[src/rtl/pwm_symbol_sequencer.sv]
// Arms on a rising crossing of ref_in, clears the decoder, opens a fixed count window,
// captures the decoded symbol onto a valid/ready port, then waits out a quiet guard.
module pwm_symbol_sequencer #(
  parameter int DATA_W    = 16,
  parameter int SYM_W     = 8,
  parameter int WIN_LEN   = 256,
  parameter int DEC_LAT   = 2,
  parameter int GUARD_LEN = 16
) (
  input  logic                     clock,
  input  logic                     reset_n,
  input  logic                     start_en,
  input  logic signed [DATA_W-1:0] data_in,
  input  logic signed [DATA_W-1:0] ref_in,
  input  logic [SYM_W-1:0]         decoded_symbol,
  output logic                     dec_clear,
  output logic                     enable_counter,
  output logic [SYM_W-1:0]         sym_data,
  output logic                     sym_valid,
  input  logic                     sym_ready,
  output logic                     overrun,
  output logic [15:0]              sym_count,
  output logic                     busy
);

  // One counter serves window, settle and guard phases, so size it for the longest.
  localparam int L1      = (WIN_LEN > GUARD_LEN) ? WIN_LEN : GUARD_LEN;
  localparam int MAX_LEN = (L1 > DEC_LAT) ? L1 : DEC_LAT;
  localparam int CNT_W   = $clog2(MAX_LEN + 1);

  typedef enum logic [2:0] {
    S_IDLE, S_CLEAR, S_WINDOW, S_SETTLE, S_CAPTURE, S_GUARD
  } state_t;

  state_t             state, state_nx;
  logic [CNT_W-1:0]   cnt, cnt_nx, cnt_inc;
  logic               prev_above, above, rise, capture;

  always_comb begin
    above    = data_in > ref_in;
    rise     = !prev_above && above;
    cnt_inc  = cnt + 1'b1;
    state_nx = state;
    cnt_nx   = cnt;
    capture  = 1'b0;
    case (state)
      S_IDLE:   if (start_en && rise) state_nx = S_CLEAR;
      S_CLEAR: begin
        state_nx = S_WINDOW;
        cnt_nx   = '0;
      end
      S_WINDOW: begin
        cnt_nx = cnt_inc;
        if (cnt_inc == CNT_W'(WIN_LEN)) begin
          cnt_nx   = '0;
          state_nx = (DEC_LAT == 0) ? S_CAPTURE : S_SETTLE;
        end
      end
      S_SETTLE: begin
        cnt_nx = cnt_inc;
        if (cnt_inc == CNT_W'(DEC_LAT)) begin
          cnt_nx   = '0;
          state_nx = S_CAPTURE;
        end
      end
      S_CAPTURE: begin
        capture  = 1'b1;
        state_nx = S_GUARD;
        cnt_nx   = '0;
      end
      S_GUARD: begin
        // Any sample above the reference restarts the quiet run.
        if (above) cnt_nx = '0;
        else begin
          cnt_nx = cnt_inc;
          if (cnt_inc == CNT_W'(GUARD_LEN)) state_nx = S_IDLE;
        end
      end
      default:  state_nx = S_IDLE;
    endcase
  end

  always_ff @(posedge clock or negedge reset_n) begin
    if (!reset_n) begin
      state          <= S_IDLE;
      cnt            <= '0;
      prev_above     <= 1'b0;
      dec_clear      <= 1'b0;
      enable_counter <= 1'b0;
      busy           <= 1'b0;
      sym_data       <= '0;
      sym_valid      <= 1'b0;
      overrun        <= 1'b0;
      sym_count      <= '0;
    end else begin
      state          <= state_nx;
      cnt            <= cnt_nx;
      prev_above     <= above;
      dec_clear      <= (state_nx == S_CLEAR);
      enable_counter <= (state_nx == S_WINDOW);
      busy           <= (state_nx != S_IDLE);
      overrun        <= 1'b0;
      if (capture) begin
        sym_data  <= decoded_symbol;
        sym_valid <= 1'b1;
        overrun   <= sym_valid && !sym_ready;
        sym_count <= sym_count + 16'd1;
      end else if (sym_valid && sym_ready) begin
        sym_valid <= 1'b0;
      end
    end
  end

endmodule
[config.mk]
export PLATFORM = ihp-sg13g2
export DESIGN_NAME = pwm_symbol_sequencer
export DESIGN_NICKNAME = d
export VERILOG_FILES = /design/src/rtl/pwm_symbol_sequencer.sv
export SDC_FILE = /design/constraint.sdc
export NUM_CORES = 1
export LEC_CHECK = 0
export ABC_AREA = 1
export BUFFER_PORTS_ARGS = -buffer_cell sg13g2_buf_4
export CAP_MARGIN = 20
export CORE_MARGIN = 22
export CORE_UTILIZATION = 42
export DETAILED_ROUTE_END_ITERATION = 10
export PLACE_DENSITY = 0.67
export SYNTH_ARGS = -nofsm -noshare
export SYNTH_HDL_FRONTEND = slang
export SYNTH_SLANG_ARGS = --single-unit
[constraint.sdc]
create_clock -name clock -period 1.5 [get_ports clock]
set_input_delay 0.3 -clock clock [delete_from_list [all_inputs] [get_ports clock]]
set_output_delay 0.3 -clock clock [all_outputs]
set_load 0.03 [all_outputs]
Word-level counts from Yosys, hierarchy flattened:

Index checks and enable logic that the tools add are counted.

* add/sub/neg operators: 2
* order comparisons: 1
* eq/ne operators: 10
* muxes and demuxes: 14
* reductions and logical operators: 11

Operator list (count)
* one-hot mux 9 bit (4 select lines): 1
* two-way mux 9 bit: 3
* one-hot mux 3 bit (6 select lines): 1
* adder 16 x 1 -> 16 bit (second input constant): 1
* > comparator 16 bit: 1
* two-way mux 3 bit: 5
* adder 9 x 1 -> 9 bit (second input constant): 1
* == test 3 x 2 -> 1 bit (second input constant): 3
* == test 9 x 2 -> 1 bit (second input constant): 1
* == test 9 x 5 -> 1 bit (second input constant): 1
* == test 9 bit (second input constant): 1
* == test 3 x 1 -> 1 bit (second input constant): 2
* == test 3 bit (second input constant): 2
* logical AND 1 bit: 4
* two-way mux 1 bit: 4
* nonzero test 4 bit: 1
* logical NOT 3 bit: 1
* nonzero test 3 bit: 1
* logical NOT 1 bit: 2
* nonzero test 2 bit: 1
* OR reduction 2 bit: 1

* register bits: 42
* input port bits: 44
* output and inout bits: 29
* word-level logic and storage cells: 48

Longest topological paths before layout:

Gate-level depths: netlist of the first run.

* depth after elaboration: 6
* gate-level depth with buffers: 18
* gate-level depth less buffers: 18

Least setup slack after synthesis of the first run:

Ideal clock, no wire load.

* path kind: register -> register
* start point: register sym_count[1]
* end point: register sym_count[12]
* library setup time: 0.126 ns
* data arrival time: 1.278 ns
* path slack: 0.097 ns
* stages on the path, launching flop included: 11
* period minus slack after synthesis: 1.403 ns
* cell sequence: dfrbpq_1 -> nand3_1 -> nor2_2 -> nand3_1 -> nor2b_2 -> nand2_2 -> nor2_2 -> and3_2 -> nand2_2 -> nor2_1 -> xnor2_1

* longest elaborated chain between the ends: 1

Ends and longest elaborated chain
* from (decl): RTL line 22 `output logic [15:0] sym_count,`
* from (signal assigned): RTL line 107 `sym_count <= sym_count + 16'd1;`
* adder 16 x 1 -> 16 bit: RTL line 107

Every way passes these cells.
A chain may end at the register's enable or synchronous reset.

Worst setup path after layout of the first run:

* start point: register cnt[1]
* end point: register state[0]

* longest elaborated chain between the ends: 5

Ends and longest elaborated chain
* from (decl): RTL line 36 `logic [CNT_W-1:0] cnt, cnt_nx, cnt_inc;`
* from (signal assigned): RTL line 97 `cnt <= cnt_nx;`
* adder 9 x 1 -> 9 bit (*): RTL line 42 `cnt_inc = cnt + 1'b1;`
* == test 9 x 5 -> 1 bit: RTL line 76 `if (cnt_inc == CNT_W'(GUARD_LEN)) state_nx = S_IDLE;`
* two-way mux 3 bit: RTL line 76
* two-way mux 3 bit: RTL line 73 `if (above) cnt_nx = '0;`
* one-hot mux 3 bit (6 select lines) (*): RTL line 46 `case (state)`
* via state_nx[0]: RTL line 35 `state_t state, state_nx;`
* to (signal assigned): RTL line 96 `state <= state_nx;`
* to (decl): RTL line 35

Mark *: on every way through the listed nets, which the timed path passes. The rest lies on a longest branch.

==> results_dict.tcl, run 1 <==
set metrics [dict create \
    die_area_um2 20410 \
    worst_pin_slew_ps 232.2 \
    cp.buffers_inverters 1 \
    synth.distinct_cells 27 \
    max_freq_mhz 696.4 \
    setup_slack_ps 64.01 \
    clk_latency_ps 220 \
    syn-instance-count 266 \
    net-switching-power_mw 0.9461 \
    clk_pin_slew_ps 40 \
    ant_nets 0 \
    grt_max_degree 9 \
    io-pin-count 73 \
    critPathTopFamily "simple AND/OR/NAND/NOR gates" \
    initialDrtViolationCount 78 \
    synth.area.top_cells "dfrbpq_1 50%, nand2_1 6.9%, nor2_1 4.9%" \
    synth_flop_cell "dfrbpq_1" \
    crit_path_max_fanout 3 \
    cp_cell_sequence "nand2_2, inv_2, nand2_2, nor2b_2, nand4_1, nand2b_2, xnor2_1, nor2_1, nand3b_1, and2_2, nand2_2, nand2_2, nand2b_1" \
    io_buffers 72 \
    via_per_inst 5.015 \
    synth_area_per_cell_um2 15.44 \
    synth_warnings 1 \
    grt_overflow 0 \
    cts-root-buf "buf_4" \
    drv_slew 0 \
    routed_wl_mm 8.303 \
    crit_required_ps 1610 \
    p_per_area_nw_per_um2 629.2 \
    synth_xor_area_share_pct 7.070 \
    layout.nets 437 \
    hold_viol 0 \
    cpMostUsedCell "nand2_2" \
    start_util_pct 44.16 \
    clock_path_buffers 2 \
    rows 25 \
    switching_share_pct 26.57 \
    total_power_mw 3.561 \
    finalCritPeriodShare_pct 95.73 \
    status "completed" \
    power_frac_clock_pct 13.5 \
    first_pass_iters 4 \
    end_kind "register" \
    synth_fp_nets 310 \
    grt_pass1_wl_mm 13.28 \
    syn-cell-area_um2 4106 \
    yosys.area.top_type "dfrbpq_1" \
    fin_area_um2 5659 \
    finalSetupViolations 0 \
    max_slew_margin_pct 90.74 \
    netlist.area_leader.share_pct 50.11 \
    synth_comb_area_leader "simple AND/OR/NAND/NOR gates" \
    yosys-mux-area-fraction_pct 3.535 \
    dpl-instance-area_um2 5421 \
    drc 0 \
    nWellTaps 0 \
    die_y_um 142.9 \
    leakagePower_nw 262.9 \
    cp_slowest_cell "dfrbpq_2" \
    cts_made_buffers 9 \
    cpPeakStageDelay_ps 200 \
    vias 1991 \
    core_um2 9299 \
    combPwrFrac_pct 31.3 \
    gr-usage-all-layers_pct 5.831 \
    skew_ps 2.477 \
    dieWidth_um 142.9 \
    start_kind "register" \
    hold_path_class "input port to register" \
    p_int_mw 2.614 \
    synth-compound-area-share_pct 4.551 \
    seq_power_share_pct 55.2 \
    grt_pass1_vias 2122 \
    cts_tree "built" \
    diodes 0 \
    arrival_ps 1540 \
    yosys.area_share.simple_pct 29.65 \
    gp_congestion 0.5365 \
    rsz0062_at_grt "true" \
    place_ws_ps -103.8 \
    drv_fanout 0 \
    vdd_ir_drop_max_mv 5.764 \
    syn2layout_area_growth_pct 37.83 \
    drive_gt1_share_pct 26.95 \
    routedWlPerCell_um 20.91 \
    dp_hpwl_mm 6.966 \
    ys_seq_elements 42 \
    cts.htree.levels 3 \
    cts_sinks 42 \
    antenna_found_initial 0 \
    path_class "register to register" \
    period_needed_ps 1436 \
    ys_seq_area_share_pct 50.11 \
    maxCapViolations 0 \
]
## cell families after synthesis
kind of cell,count (synthesis)
multiplexers,8
buffers and inverters,37
AO/OA/AOI/OAI,20
flip-flops,42
AND/OR/NAND/NOR,139
XOR/XNOR,20
## power groups by stage
stage	Clock (mW)	Combinational (mW)	Sequential, mW
2_1_floorplan	0	0.421	2.15
3_3_place_gp	0	1.08	1.98
3_5_place_dp	0	1.08	1.98
4_1_cts	0.495	1.10	1.96
5_1_grt	0.535	1.22	1.99
6_report	0.481	1.11	1.97
## cells in the mapped netlist, types with 2 or more instances
cell type   n
dfrbpq_1   42
nand2_1    39
inv_1      33
nor2_1     28
nand3_1    16
nand2b_1   13
xnor2_1    11
a21oi_1    10
nor2b_1     9
xor2_1      9
mux2_1      8
o21ai_1     8
nand2_2     7
nand3b_1    5
nor4_1      5
nand4_1     4
nor3_1      4
inv_2       3
nor2_2      3
nor2b_2     2
## per-layer routing
| metal | global-route usage, % | wire length, µm | part of all wire [%] |
|---|---|---|---|
| Metal2 | 14.84 | 4652 | 56 |
| Metal3 | 9.181 | 3631 | 44 |
| Metal4 | 0 | 20 | 0.24 |
| Metal5 | 0 | 0 | 0 |
## final cells by class
class	instances	area (µm²)
Clock inverter	6	32.66
Multi-Input combinational cell	187	1858
Clock buffer	9	130.6
Fill cell	512	3640
Inverter	36	201.4
Sequential cell	42	2063
Timing Repair Buffer	117	1374
## per-stage QoR
step	setup TNS (ps)	cells	hold WS, ps	utilization [%]
detailed placement	-623.7	375	276.7	58.30
global placement	-331.0	375	273.3	58.30
finish	0	397	209.8	60.86
CTS	0	390	199.7	60.06
floorplan	0	266	292.4	-
global route	-222.2	397	184.1	60.86
## cell usage in the layout, fill, tap and decap left out, types with 5 or more instances in the layout
cell and n:
xor2_1 9, nand2b_1 13, nand2_2 8, nand2_1 38, dfrbpq_1 39, inv_1 39
a21oi_1 10, o21ai_1 8, mux2_1 8, buf_4 81, buf_1 44, xnor2_1 11
nor2b_1 9, nand3_1 16, nor2_1 27, nand3b_1 5
## what timing repair did
item / 4_1_cts / 5_1_grt
resized for setup: 0 / 6
hold buffers: 0 / 0
setup endpoints to repair: 0 / 13
setup buffers: 0 / 7
## state kept, by name (all words and copies together) (netlist names)
signal and cells:
busy 1, cnt 9, dec_clear 1, enable_counter 1
overrun 1, prev_above 1, state 3, sym_count 16
sym_data 8, sym_valid 1
## path summary, 6_finish.rpt
check | slack, ps | to | depth (start not counted) | from
max | 60 | state[0] | 13 | cnt[1]
min | 210 | overrun | 2 | sym_ready
max reg2reg | 60 | state[0] | 13 | cnt[1]
min reg2reg | 290 | sym_count[15] | 1 | sym_count[15]
max in group asynchronous | 840 | sym_count[1] | 3 | reset_n
min in group asynchronous | 290 | cnt[3] | 1 | reset_n
Power figures use the tool's default switching activity.
==> inputs of run 2 (changes only) <==
PLACE_DENSITY = not set   (was 0.67)
PLACE_DENSITY_LB_ADDON = 0.08   (was not set)
==> results_dict.tcl, run 2 (synthesized netlist as in run 1, its figures left out) <==
set metrics [dict create \
    r2r_start "cnt[1]" \
    gr-usage-all-layers_pct 5.755 \
    combPwrFrac_pct 30.4 \
    rsz0062_at_grt "true" \
    worst_pin_slew_ps 215.5 \
    cpMostUsedCell "nand2_2" \
    start_util_pct 44.16 \
    ant_nets 0 \
    arrival_ps 1540 \
    min_path_cells 2 \
    finalCritPeriodShare_pct 96.28 \
    crit_path_max_fanout 3 \
    layout.nets 439 \
    p_per_area_nw_per_um2 623.9 \
    syn2layout_area_growth_pct 38.05 \
    die_y_um 142.9 \
    via_per_inst 5.000 \
    end_kind "register" \
    hp-start "sym_ready" \
    io-pin-count 73 \
    switching_share_pct 26.40 \
    post-route-util_pct 60.96 \
    rr_worst_depth 13 \
    cts-root-buf "buf_4" \
    maxCapViolations 0 \
    layout_common_cells "81 x buf_4, 46 x buf_1, 40 x dfrbpq_1" \
    seq_power_share_pct 55.6 \
    drc 0 \
    cp_cell_sequence "nand2_2, inv_2, nand2_2, nor2b_2, nand4_1, nand2b_2, xnor2_1, nor2_1, nand3b_1, and2_2, nand2_2, nand2_2, nor3_2" \
    nWellTaps 0 \
    io_buffers 72 \
    cts_made_buffers 9 \
    cts.htree.levels 3 \
    period_needed_ps 1444 \
    fin_cells 399 \
    drt-metal2-wl_mm 4.531 \
    net-switching-power_mw 0.9337 \
    vias 1995 \
    startpoint "cnt[1]" \
    place_ws_ps -110.8 \
    cts_tree "built" \
    clk_pin_slew_ps 50 \
    rows 25 \
    reg_top3 "sym_count x16, cnt x9, sym_data x8" \
    finalSetupViolations 0 \
    routedWlPerCell_um 20.39 \
    cpPeakStageDelay_ps 200 \
    dp_cells 379 \
    drv_slew 0 \
    drv_fanout 0 \
    gp_congestion 0.5344 \
    grt_pass1_wl_mm 12.87 \
    layout_commonest_cell "buf_4" \
    clock_path_buffers 2 \
    top_register "sym_count" \
    first_pass_iters 4 \
    dpl-instance-area_um2 5450 \
    cts_sinks 42 \
    largest_register_ffs 16 \
    core_um2 9299 \
    ctsHoldBuffers 0 \
    setup_slack_ps 55.86 \
    leakagePower_nw 261.8 \
    wl_metal4_um 15 \
    routed_wl_mm 8.136 \
    grt_pass1_vias 2108 \
    antenna_found_initial 0 \
    status "completed" \
    crit_required_ps 1600 \
    start_kind "register" \
    power_frac_clock_pct 14.0 \
    wl_metal3_mm 3.589 \
    hold_viol 0 \
    dieWidth_um 142.9 \
    skew_ps 4.962 \
    path_class "register to register" \
    max_freq_mhz 692.5 \
    max_slew_margin_pct 91.41 \
    grt_overflow 0 \
    dp_hpwl_mm 6.699 \
    clk_latency_ps 230 \
    hold_path_class "input port to register" \
    diodes 0 \
    p_int_mw 2.603 \
    die_area_um2 20410 \
    fin_area_um2 5668 \
    grt_max_degree 9 \
    vdd_ir_drop_max_mv 20.10 \
    cp_slowest_cell "dfrbpq_2" \
    initialDrtViolationCount 53 \
    drive_gt1_share_pct 26.32 \
]
-- run 2: cell count changes in the layout (fill, tap and decap cells not counted), sizes merged --
cell / change
buf: +2
-- run 2: critical path: cells and delay by family, from the launching register on --
family                    cells  cell delay, ps
xor gates and xnor gates      1             130
buffers and inverters         1              30
DFF                           1             200
and+or+nand+nor              11             940
-- run 2: worst paths after layout --
kind	end	slack, ps
min in group asynchronous	cnt[1]	280
setup reg to reg	enable_counter	60
hold reg to reg	sym_count[15]	290
max in group asynchronous	sym_count[11]	830
setup / recovery	enable_counter	60
hold / removal	overrun	200
-- run 2: timing repair --
action | 4_1_cts | 5_1_grt
setup buffers | 0 | 5
setup endpoints to repair | 0 | 14
resized for setup | 0 | 4
-- run 2: metrics by stage --
stage,setup TNS [ps],hold WS [ps],power [mW]
2_1_floorplan,0,292.4,2.571
3_3_place_gp,-309.8,272.0,3.055
3_5_place_dp,-663.9,277.4,3.057
4_1_cts,0,199.3,3.550
5_1_grt,-281.1,195.6,3.713
6_report,0,203.3,3.537
-- run 2: layout make-up --
type                            count  area, µm²
Clock buffer                        9      130.6
Clock inverter                      6      32.66
Fill cell                         512       3631
Inverter                           36      201.4
Multi-Input combinational cell    187       1854
Sequential cell                    42       2061
Timing Repair Buffer              119       1388
-- run 2: power groups by stage --
stage / registers, mW / logic (mW) / clock network (mW)
after detailed placement: 1.98 / 1.08 / 0
after floorplan: 2.15 / 0.421 / 0
after global placement: 1.98 / 1.07 / 0
after global routing: 1.98 / 1.19 / 0.542
final: 1.97 / 1.07 / 0.495
after CTS: 1.96 / 1.08 / 0.504
-- run 2: routing by layer --
metal	up-vias	GRT usage, %	share of wire, %
Metal3	6	9.163	44
Metal4	0	0	0.18
Metal2	840	14.52	56
Metal1	1149	-	-
Metal5	-	0	0
==> inputs of run 3 (changes only) <==
CELL_PAD_IN_SITES_DETAIL_PLACEMENT = 0   (was not set)
CELL_PAD_IN_SITES_GLOBAL_PLACEMENT = 2   (was not set)
CORE_UTILIZATION = 33   (was 42)
==> results_dict.tcl, run 3 (synthesized netlist as in run 1, its figures left out) <==
set metrics [dict create \
    core_um2 12210 \
    switching_share_pct 26.71 \
    clk_latency_ps 230 \
    antenna_found_initial 0 \
    routedWlPerCell_um 20.85 \
    fillers 756 \
    drive_gt1_share_pct 28.05 \
    end_kind "register" \
    maxCapViolations 0 \
    multi_input_area_um2 1889 \
    cts_made_buffers 9 \
    gp_congestion 0.5042 \
    startpoint "cnt[1]" \
    grt_overflow 0 \
    max_slew_margin_pct 90.92 \
    dieWidth_um 155.5 \
    layout_common_cells "81 x buf_4, 56 x buf_1, 39 x dfrbpq_1" \
    first_pass_iters 3 \
    hold_viol 0 \
    drv_fanout 0 \
    dp_hpwl_mm 7.009 \
    p_per_area_nw_per_um2 615.7 \
    worst_pin_slew_ps 227.7 \
    grt_pass1_vias 2191 \
    max_freq_mhz 679.0 \
    via_per_inst 4.907 \
    diodes 0 \
    crit_required_ps 1600 \
    dp_cells 383 \
    power_frac_clock_pct 13.9 \
    finalCritPeriodShare_pct 98.18 \
    die_area_um2 24190 \
    vias 2012 \
    io_buffers 72 \
    gr-usage-all-layers_pct 5.069 \
    vdd_ir_drop_max_mv 8.862 \
    total_power_mw 3.564 \
    rows 29 \
    arrival_ps 1580 \
    combPwrFrac_pct 30.7 \
    grt_max_degree 9 \
    period_needed_ps 1473 \
    cts-root-buf "buf_4" \
    leakagePower_nw 431.6 \
    skew_ps 5.186 \
    status "completed" \
    nWellTaps 0 \
    reg_top3 "sym_count x16, cnt x9, sym_data x8" \
    die_y_um 155.5 \
    ctsHoldBuffers 0 \
    routed_wl_mm 8.547 \
    cts.htree.levels 3 \
    crit_path_max_fanout 3 \
    hold_path_class "input port to register" \
    r2r_start "cnt[1]" \
    start_kind "register" \
    net-switching-power_mw 0.9519 \
    cts_tree "built" \
    p_int_mw 2.611 \
    layout.nets 450 \
    seq_power_share_pct 55.4 \
    drv_slew 0 \
    syn2layout_area_growth_pct 40.96 \
    ant_nets 0 \
    cts_sinks 42 \
    fin_cells 410 \
    clock_path_buffers 2 \
    path_class "register to register" \
    top_register "sym_count" \
    rsz0062_at_grt "true" \
    drc 0 \
    hp-start "sym_ready" \
    io-pin-count 73 \
    layout_commonest_cell "buf_4" \
    initialDrtViolationCount 60 \
    start_util_pct 33.64 \
    clk_pin_slew_ps 50 \
    largest_register_ffs 16 \
    grt_pass1_wl_mm 13.66 \
    finalSetupViolations 0 \
    register_area_um2 2063 \
]
[run 3: stage by stage]
stage | setup TNS (ps) | utilization [%] | hold slack, ps | instance area [µm²] | setup slack, ps
after detailed placement | -1225 | 44.89 | 276.8 | 5479 | -159.6
after global placement | -739.7 | 44.89 | 271.5 | 5479 | -98.03
after global routing | -516.7 | 47.41 | 182.7 | 5788 | -118.4
after floorplan | 0 | - | 292.4 | 4106 | 96.53
after CTS | 0 | 46.28 | 198.7 | 5650 | 11.88
final | 0 | 47.41 | 212.1 | 5788 | 27.26
[run 3: worst paths after layout]
check                                       to  slack, ps  cells past startpoint
worst max-delay path            enable_counter         30                     14
worst min-delay path                   overrun        210                      2
worst max register to register  enable_counter         30                     14
worst min register to register   sym_count[15]        290                      1
max in group asynchronous          sym_data[0]        810                      3
min in group asynchronous         sym_count[6]        280                      1
[run 3: area by class of cell]
cell class,count,area share (%)
flip-flops and latches,42,35.64
multi-input cells,187,32.63
repair buffers,130,25.39
inverters,36,3.511
clock buffers,9,2.257
clock inverters,6,0.5643
[run 3: worst max-delay path: stages, from the launching register on]
cell	delay (ps)
dfrbpq_2	190
nand2_2	50
inv_2	30
nand2_2	50
nor2b_2	80
buf_1	100
nand3_1	110
nor2b_2	120
nand3b_1	140
nor2_2	80
nand3b_1	100
and2_2	120
nand2_2	30
nand2_2	60
nor3_2	90
[run 3: routing by layer]
layer   track usage (%)  wire, µm  vias up
Metal2            12.76      4723      850
Metal5                0         0        -
Metal3            8.079      3824        0
Metal1                -         -     1162
Metal4                0         0        0
[run 3: power groups by stage]
stage          combinational [mW]  clock, mW  sequential (mW)
2_1_floorplan               0.421          0             2.15
3_3_place_gp                 1.09          0             1.99
3_5_place_dp                 1.09          0             1.99
4_1_cts                      1.10      0.519             1.97
5_1_grt                      1.21      0.563             1.99
6_report                     1.09      0.496             1.97
[run 3: timing repair]
action / CTS / global route
pin swaps: 1 / 7
endpoints found under the setup margin: 1 / 19
resized for setup: 0 / 14
setup buffers: 1 / 11
